--- src/rtl/pipe_mac.sv ---
// rtl/pipe_mac.sv - 3-stage pipelined multiply-add/subtract with valid/ready stall; PIPE_MAC_SAT_EN selects saturation
module pipe_mac #(
    parameter int AW     = 4,
    parameter int BW     = 4,
    parameter int CW     = 4,
    parameter int YW     = 9,
    parameter int SIGNED = 0
) (
    input  logic          clk,
    input  logic          rst_n,
    input  logic          in_valid,
    output logic          in_ready,
    input  logic [AW-1:0] a,
    input  logic [BW-1:0] b,
    input  logic [CW-1:0] c,
    input  logic          sub,
    output logic          out_valid,
    input  logic          out_ready,
    output logic [YW-1:0] y,
    output logic          ovf
);

    // Internal arithmetic width holds the exact product +/- addend with sign headroom.
    localparam int PW = AW + BW;
    localparam int IW = ((PW > CW) ? PW : CW) + 2;
    // Comparison width covers both the internal result and the output range limits.
    localparam int WW = ((IW > YW) ? IW : YW) + 2;

    localparam logic [WW-1:0] ONE = {{(WW-1){1'b0}}, 1'b1};
    localparam logic signed [WW-1:0] MAXV = (SIGNED != 0) ? $signed((ONE << (YW-1)) - ONE)
                                                          : $signed((ONE << YW) - ONE);
    localparam logic signed [WW-1:0] MINV = (SIGNED != 0) ? $signed(~((ONE << (YW-1)) - ONE))
                                                          : $signed({WW{1'b0}});

    logic          v1, v2, v3;
    logic          rdy1, rdy2, rdy3;

    logic [AW-1:0] a1;
    logic [BW-1:0] b1;
    logic [CW-1:0] c1;
    logic          sub1;

    logic signed [IW-1:0] p2;
    logic signed [IW-1:0] c2;
    logic                 sub2;

    logic signed [IW-1:0] ea, eb, ec, prod, r;
    logic signed [WW-1:0] rw;
    logic                 hi, lo;
    logic [YW-1:0]        y_next;

    // Each stage may advance when downstream can take its item or it holds nothing.
    assign rdy3      = out_ready | ~v3;
    assign rdy2      = rdy3 | ~v2;
    assign rdy1      = rdy2 | ~v1;
    assign in_ready  = rdy1;
    assign out_valid = v3;

    // Operand extension and the two arithmetic steps between the stage registers.
    always_comb begin
        ea     = {{(IW-AW){(SIGNED != 0) & a1[AW-1]}}, a1};
        eb     = {{(IW-BW){(SIGNED != 0) & b1[BW-1]}}, b1};
        ec     = {{(IW-CW){(SIGNED != 0) & c1[CW-1]}}, c1};
        prod   = ea * eb;
        r      = sub2 ? (p2 - c2) : (p2 + c2);
        rw     = {{(WW-IW){r[IW-1]}}, r};
        hi     = (rw > MAXV);
        lo     = (rw < MINV);
`ifdef PIPE_MAC_SAT_EN
        if (hi) begin
            y_next = MAXV[YW-1:0];
        end else if (lo) begin
            y_next = MINV[YW-1:0];
        end else begin
            y_next = rw[YW-1:0];
        end
`else
        y_next = rw[YW-1:0];
`endif
    end

    // Stage 1: capture the raw operands and operation select.
    always_ff @(posedge clk or negedge rst_n) begin
        if (!rst_n) begin
            v1   <= 1'b0;
            a1   <= '0;
            b1   <= '0;
            c1   <= '0;
            sub1 <= 1'b0;
        end else if (rdy1) begin
            v1 <= in_valid;
            if (in_valid) begin
                a1   <= a;
                b1   <= b;
                c1   <= c;
                sub1 <= sub;
            end
        end
    end

    // Stage 2: register the extended product alongside the extended addend.
    always_ff @(posedge clk or negedge rst_n) begin
        if (!rst_n) begin
            v2   <= 1'b0;
            p2   <= '0;
            c2   <= '0;
            sub2 <= 1'b0;
        end else if (rdy2) begin
            v2 <= v1;
            if (v1) begin
                p2   <= prod;
                c2   <= ec;
                sub2 <= sub1;
            end
        end
    end

    // Stage 3: register the final result and its range flag.
    always_ff @(posedge clk or negedge rst_n) begin
        if (!rst_n) begin
            v3  <= 1'b0;
            y   <= '0;
            ovf <= 1'b0;
        end else if (rdy3) begin
            v3 <= v2;
            if (v2) begin
                y   <= y_next;
                ovf <= hi | lo;
            end
        end
    end

endmodule

--- config.mk ---
export PLATFORM = ihp-sg13g2
export DESIGN_NAME = pipe_mac
export DESIGN_NICKNAME = d
export VERILOG_FILES = /design/src/rtl/pipe_mac.sv
export SDC_FILE = /design/constraint.sdc
export NUM_CORES = 1
export LEC_CHECK = 0
export BUFFER_PORTS_ARGS = -buffer_cell sg13g2_buf_4
export CELL_PAD_IN_SITES_DETAIL_PLACEMENT = 1
export CELL_PAD_IN_SITES_GLOBAL_PLACEMENT = 1
export CORE_MARGIN = 25
export CORE_UTILIZATION = 30
export DETAILED_ROUTE_END_ITERATION = 8
export PLACE_DENSITY_LB_ADDON = 0.2
export SLEW_MARGIN = 40
export SYNTH_ARGS = -nofsm -noshare
export SYNTH_HDL_FRONTEND = slang
export SYNTH_SLANG_ARGS = --single-unit
--- constraint.sdc ---
create_clock -name clk -period 1.2 [get_ports clk]
set_input_delay 0 -clock clk [delete_from_list [all_inputs] [get_ports clk]]
set_output_delay 0 -clock clk [all_outputs]
set_load 0.02 [all_outputs]
==> results.sh, run 1 <==
export IMPL_setup_violations_final=6
export IMPL_leakagePower_nw=539
export IMPL_clock_sinks=39
export IMPL_final_cells=433
export IMPL_grt_setup_unrepaired="yes"
export IMPL_syn_instance_count=281
export IMPL_internal_power_w=0.00346
export IMPL_holdWs_ns=0.286
export IMPL_stdcell_area_um2=6080
export IMPL_cp_num_cells=9
export IMPL_cts_buffers=9
export IMPL_drive_gt1_share_pct=19.6
export IMPL_synth_area_um2=4550
export IMPL_drc=0
export IMPL_ios=29
export IMPL_r2r_cells=9
export IMPL_clk_pin_slew_ns=0.04
export IMPL_critPathTopFamily="simple AND/OR/NAND/NOR gates"
export IMPL_max_slew_margin_pct=90.3
export IMPL_routed_wl_um=9750
export IMPL_grt_max_degree=9
export IMPL_gr_usage_all_layers_pct=4.36
export IMPL_cp_common_cell="nand3b_1"
export IMPL_grt_pass1_wl_um=15500
export IMPL_area_growth_pct=33.6
export IMPL_period_minus_slack_ns=1.27
export IMPL_hpwl_um=7340
export IMPL_num_antenna_cells=0
export IMPL_tightest_slew_ns=0.243
export IMPL_ys_types=35
export IMPL_layout_common_cells="94 x buf_1, 38 x buf_4, 33 x nand2_1, 29 x dfrbpq_1, 26 x o21ai_1"
export IMPL_start_util_pct=30.7
export IMPL_synth_ff_type="dfrbpq_1"
export IMPL_placed_area_um2=5420
export IMPL_io_buffers=28
export IMPL_overflow=0
export IMPL_reg2reg_slack_ns=-0.07
export IMPL_cts_tree="done"
export IMPL_cp_data_arrival_time_ns=1.38
export IMPL_ys_seq_area_share_pct=42.0
export IMPL_path_max_fanout=6
export IMPL_clk_latency_ns=0.23
export IMPL_ys_seq_elements=39
export IMPL_post_route_period_util_pct=106
export IMPL_max_vdd_ir_drop_mv=9.71
export IMPL_wire_per_inst_um=22.5
export IMPL_hold_viol=0
export IMPL_p_per_area_nw_per_um2=798
export IMPL_vias_per_cell=5.65
export IMPL_cts_root_buf="buf_4"
export IMPL_path_class="flop to flop"
export IMPL_max_cap_violations=0
export IMPL_violations="negative setup slack"
export IMPL_fmax_ghz=0.785
export IMPL_status="finished with violations"
export IMPL_p_switching_w=0.00140
export IMPL_path_buf_inv=2
export IMPL_crit_path_end_kind="flop"
export IMPL_regToRegStartpoint="a1[2]$_DFFE_PN0P_"
export IMPL_seq_power_share_pct=50.1
export IMPL_synth_nets=298
export IMPL_fp_dieH_um=173
export IMPL_die_x_um=173
export IMPL_dp_cells=388
export IMPL_ys_warn_count=1
export IMPL_antenna_found_initial=0
export IMPL_clockPowerShare_pct=12.3
export IMPL_worst_r2r_endpoint="p2[6]$_DFFE_PN0P_"
export IMPL_gp_congestion=0.459
export IMPL_hold_path_class="flop to flop"
export IMPL_drtIter0Drc=91
export IMPL_utilization_pct=41.1
export IMPL_holdPathStages=2
export IMPL_p_sw_share_pct=28.8
export IMPL_drv_fanout=0
export IMPL_setup_worst_path_start="a1[2]$_DFFE_PN0P_"
export IMPL_comb_power_share_pct=37.7
export IMPL_final_common_cell="buf_1"
export IMPL_skew_ns=0.0124
export IMPL_cp_required_ns=1.31
export IMPL_drv_slew=0
export IMPL_tns_ns=-0.255
export IMPL_endpoint="p2[6]$_DFFE_PN0P_"
export IMPL_fin_nets=451
export IMPL_worst_setup_path_start_kind="flop"
export IMPL_clock_path_buffers=2
export IMPL_grt_pass1_vias=2520
export IMPL_core_um2=14800
export IMPL_fin_ws_ns=-0.0734
export IMPL_cts_htree_levels=3
export IMPL_crit_slowest_cell="dfrbpq_2"
export IMPL_critical_path_max_stage_delay_ns=0.22
export IMPL_drtAntennaViolNets=0
export IMPL_tap_cells=0
export IMPL_syn_area_per_cell_um2=16.2
export IMPL_worstHoldStart="y[2]$_DFFE_PN0P_"
export IMPL_drt_first_pass_iters=4
export IMPL_dieArea_um2=30000
export IMPL_crit_path_cell_trace="buf_2 -> nand3b_1 -> a21oi_2 -> buf_1 -> nor4_1 -> or3_1 -> nand3b_1 -> a21oi_1 -> o21ai_1"
export IMPL_num_rows=32
export IMPL_vias=2446
==> worst min path at each step <==
stage	endpoint	slack, ns
after CTS	y[3]$_DFFE_PN0P_	0.29
final	y[2]$_DFFE_PN0P_	0.29
after global routing	v1$_DFFE_PN0P_	0.30
after floorplan	a1[0]$_DFFE_PN0P_	0.1
after global placement	v1$_DFFE_PN0P_	0.17
after detailed placement	v1$_DFFE_PN0P_	0.17
==> area by class of cell <==
cell class / instances / area [µm²]
clock buffer: 9 / 131
clock inverter: 1 / 5.44
fill: 1081 / 8730
inverter: 9 / 49.0
multi-input combinational: 218 / 2390
sequential: 39 / 1930
timing repair buffer: 157 / 1570
==> cells by family after synthesis <==
family | after synthesis | synth area share (%)
and+or+nand+nor | 124 | 25.3
AOI/OAI and AO/OA | 59 | 13.2
DFF | 39 | 42.0
buffers and inverters | 24 | 6.70
muxes | 21 | 8.37
xor gates and xnor gates | 14 | 4.47
==> power by group through the flow <==
stage	clock network, W	logic (W)	registers (W)
floorplan	0	0.00102	0.00247
global placement	0	0.00164	0.00244
detailed placement	0	0.00167	0.00244
CTS	0.000621	0.00175	0.00244
global route	0.000670	0.00202	0.00248
finish	0.000595	0.00183	0.00243
==> state kept, by name, summed over array words and instances, names as in the netlist <==
signal / flops
a1: 4
b1: 4
c1: 4
c2: 4
out_valid: 1
ovf: 1
p2: 8
sub1: 1
sub2: 1
v1: 1
v2: 1
y: 9
==> worst reg2reg max path, stage delays in order (launching register included) <==
cell      delay (ns)
dfrbpq_2        0.22
buf_2           0.09
nand3b_1        0.12
a21oi_2         0.11
buf_1           0.09
nor4_1          0.04
or3_1           0.16
nand3b_1        0.16
a21oi_1         0.11
o21ai_1         0.07
==> through the flow <==
stage          total power [W]  setup WS, ns
6_report               0.00485       -0.0734
5_1_grt                0.00517        -0.164
4_1_cts                0.00481       -0.0456
3_5_place_dp           0.00411        -0.119
3_3_place_gp           0.00407       -0.0850
2_1_floorplan          0.00349        0.0104
==> synthesized netlist by cell type, types with 9 or more instances <==
master / instances / share of area, %
dfrbpq_1: 39 / 42
nand2_1: 37 / 5.9
o21ai_1: 26 / 5.2
mux2_1: 21 / 8.4
a21oi_1: 14 / 2.8
nand2b_1: 11 / 2.2
nor2_1: 11 / 1.8
nor2b_1: 10 / 2.0
xnor2_1: 10 / 3.2
inv_1: 9 / 1.1
nand3_1: 9 / 1.8
==> per-layer routing <==
| metal | GRT usage (%) | part of all wire (%) | routed length, µm |
|---|---|---|---|
| Metal2 | 11.1 | 58 | 5610 |
| Metal4 | 0 | 0.94 | 92 |
| Metal3 | 6.78 | 41 | 4040 |
| Metal5 | 0 | 0 | 0 |
==> timing repair <==
item | in CTS | in global routing
hold endpoints to repair | 16 | 0
resized for setup | 18 | 16
cloned | 0 | 0
setup endpoints to repair | 7 | 19
setup buffers | 7 | 14
hold buffers | 16 | 0
pin swaps | 16 | 28
No activity file was read; power rests on OpenSTA's default activity.
==> inputs of run 2 (changes only) <==
--- a/config.mk
+++ b/config.mk
@@ -5,6 +5,7 @@
 export SDC_FILE = /design/constraint.sdc
 export NUM_CORES = 1
 export LEC_CHECK = 0
+export ABC_AREA = 1
 export BUFFER_PORTS_ARGS = -buffer_cell sg13g2_buf_4
 export CELL_PAD_IN_SITES_DETAIL_PLACEMENT = 1
 export CELL_PAD_IN_SITES_GLOBAL_PLACEMENT = 1
==> results.sh, run 2 <==
export IMPL_max_slew_margin_pct=89.8
export IMPL_core_um2=12500
export IMPL_path_max_fanout=3
export IMPL_grt_pass1_wl_um=13300
export IMPL_r2r_cells=12
export IMPL_synth_area_um2=3930
export IMPL_hold_path_class="primary input to flop"
export IMPL_worstHoldStart="in_valid"
export IMPL_syn_area_per_cell_um2=15.0
export IMPL_drv_slew=0
export IMPL_worst_r2r_endpoint="y[7]$_DFFE_PN0P_"
export IMPL_hpwl_um=6240
export IMPL_period_minus_slack_ns=1.37
export IMPL_clock_path_buffers=2
export IMPL_utilization_pct=44.9
export IMPL_die_x_um=164
export IMPL_clk_latency_ns=0.23
export IMPL_routed_wl_um=8260
export IMPL_drc=0
export IMPL_drtIter0Drc=76
export IMPL_leakagePower_nw=422
export IMPL_largest_register_ffs=9
export IMPL_p_per_area_nw_per_um2=904
export IMPL_stdcell_area_um2=5600
export IMPL_start_util_pct=31.5
export IMPL_syn_instance_count=262
export IMPL_crit_path_end_kind="flop"
export IMPL_tightest_slew_ns=0.255
export IMPL_skew_ns=0.00546
export IMPL_max_cap_violations=0
export IMPL_critical_path_max_stage_delay_ns=0.20
export IMPL_ys_seq_area_share_pct=48.7
export IMPL_cts_tree="done"
export IMPL_grt_pass1_vias=2241
export IMPL_tns_ns=-1.46
export IMPL_ys_warn_count=1
export IMPL_cts_buffers=9
export IMPL_cp_data_arrival_time_ns=1.48
export IMPL_gr_usage_all_layers_pct=4.43
export IMPL_setup_violations_final=13
export IMPL_fp_dieH_um=164
export IMPL_reg2reg_slack_ns=-0.17
export IMPL_yosysTopAreaCell="dfrbpq_1"
export IMPL_cp_common_cell="nand3_1"
export IMPL_clk_pin_slew_ns=0.04
export IMPL_regArea_um2=1930
export IMPL_fin_ws_ns=-0.172
export IMPL_antenna_found_initial=0
export IMPL_synth_ff_type="dfrbpq_1"
export IMPL_cts_htree_levels=3
export IMPL_fill_cells=917
export IMPL_tap_cells=0
export IMPL_hold_viol=0
export IMPL_fmax_ghz=0.729
export IMPL_synthTopCellsByCount="47 x nand2_1, 39 x dfrbpq_1, 29 x inv_1"
export IMPL_final_common_cell="buf_1"
export IMPL_crit_slowest_cell="dfrbpq_2"
export IMPL_drv_fanout=0
export IMPL_ys_seq_elements=39
export IMPL_hold_path_end="a1[1]$_DFFE_PN0P_"
export IMPL_vias_per_cell=5.00
export IMPL_layout_common_cells="95 x buf_1, 39 x buf_4, 35 x nand2_1, 31 x dfrbpq_1, 28 x inv_1"
export IMPL_crit_path_cell_trace="xor2_1 -> nand3_1 -> o21ai_1 -> a21oi_2 -> o21ai_1 -> nand2_2 -> nor2_2 -> nand3_1 -> buf_2 -> nand3_1 -> nand2_1 -> nand2_1"
export IMPL_ios=29
export IMPL_max_vdd_ir_drop_mv=14.0
export IMPL_num_rows=29
export IMPL_area_growth_pct=42.6
export IMPL_yosysTopAreaCellShare_pct=48.7
export IMPL_gp_congestion=0.501
export IMPL_io_buffers=28
export IMPL_grt_max_degree=9
export IMPL_drive_gt1_share_pct=21.9
export IMPL_yosys_top_cells_area="dfrbpq_1 49%, nand2_1 8.7%, mux2_1 6.0%, nand3_1 4.9%, nor2_1 4.6%"
export IMPL_dp_cells=358
export IMPL_ys_types=22
export IMPL_multi_input_area_um2=1910
export IMPL_largest_register="y"
export IMPL_violations="negative setup slack"
export IMPL_wire_per_inst_um=19.9
export IMPL_worst_setup_path_start_kind="flop"
export IMPL_clock_sinks=39
export IMPL_holdPathStages=3
export IMPL_vias=2075
export IMPL_synth_most_common_cell="nand2_1"
export IMPL_regToRegStartpoint="p2[1]$_DFFE_PN0P_"
export IMPL_cp_required_ns=1.31
export IMPL_post_route_period_util_pct=114
export IMPL_overflow=0
export IMPL_reg_top3="y x9, p2 x8"
export IMPL_final_cells=415
export IMPL_drt_first_pass_iters=4
export IMPL_placed_area_um2=4860
export IMPL_synth_nets=279
export IMPL_path_class="flop to flop"
export IMPL_power_w=0.00506
export IMPL_grt_setup_unrepaired="yes"
export IMPL_num_antenna_cells=0
export IMPL_fin_nets=428
export IMPL_cts_root_buf="buf_4"
export IMPL_drtAntennaViolNets=0
export IMPL_dieArea_um2=27000
export IMPL_status="finished with violations"
run 2: changes by cell type in the layout (fill, tap and decap cells not counted), sizes merged, moves of 8 or more:
cell / before / now
nand2: 38 / 53
buf: 150 / 141
nor2: 11 / 27
nand3: 9 / 21
inv: 10 / 32
nand3b: 8 / 0
mux2: 21 / 13
run 2: per-stage QoR:
| step | worst slack [ns] | hold WS (ns) |
|---|---|---|
| final | -0.172 | 0.0597 |
| after floorplan | -0.00566 | 0.0819 |
| after CTS | -0.105 | 0.0372 |
| after global placement | -0.100 | 0.166 |
| after detailed placement | -0.186 | 0.171 |
| after global routing | -0.304 | 0.0473 |
run 2: worst max path at each step:
| stage | cells past startpoint | slack (ns) | endpoint | start |
|---|---|---|---|---|
| CTS | 8 | -0.10 | p2[4]$_DFFE_PN0P_ | b1[3]$_DFFE_PN0P_ |
| detailed placement | 10 | -0.19 | ovf$_DFFE_PN0P_ | c2[1]$_DFFE_PN0P_ |
| floorplan | 12 | -0.006 | y[7]$_DFFE_PN0P_ | p2[1]$_DFFE_PN0P_ |
| global route | 12 | -0.30 | y[7]$_DFFE_PN0P_ | p2[1]$_DFFE_PN0P_ |
| finish | 12 | -0.17 | y[7]$_DFFE_PN0P_ | p2[1]$_DFFE_PN0P_ |
| global placement | 10 | -0.10 | p2[5]$_DFFE_PN0P_ | a1[2]$_DFFE_PN0P_ |
run 2: kinds of logic after synthesis:
family | synth area share (%)
DFF | 48.7
and+or+nand+nor | 24.4
xor gates and xnor gates | 6.65
muxes | 6.01
buffers and inverters | 5.13
AOI/OAI and AO/OA | 9.20
run 2: worst max-delay path: cells and delay by family, from the launching register on:
kind | cells | cell delay, ns
AND/OR/NAND/NOR | 7 | 0.52
flip-flops | 1 | 0.20
XOR/XNOR | 1 | 0.12
AO/OA/AOI/OAI | 3 | 0.31
buffers and inverters | 1 | 0.12
run 2: layer usage:
| layer | track usage, % | share of wire, % | routed length, µm |
|---|---|---|---|
| Metal2 | 12.0 | 59 | 4860 |
| Metal3 | 6.40 | 41 | 3370 |
| Metal4 | 0 | 0.38 | 31 |
| Metal5 | 0 | 0 | 0 |
run 2: repair_timing:
action	4_1_cts	5_1_grt
endpoints found under the hold margin	17	0
pin swaps	23	22
endpoints found under the setup margin	12	14
setup buffers	24	6
hold buffers	15	0
gates resized for setup	22	12
run 2: final cells by class:
class	instances	area share [%]
repair buffers	142	25.2
inverters	31	3.14
flip-flops and latches	39	34.4
multi-input cells	188	34.2
clock inverters	1	0.0972
clock buffers	14	2.98
run 2: power by group:
group	internal, W	switching [W]
combinational	0.00100	0.000984
clock	0.000324	0.000298
sequential	0.00228	0.000178
total	0.00360	0.00146
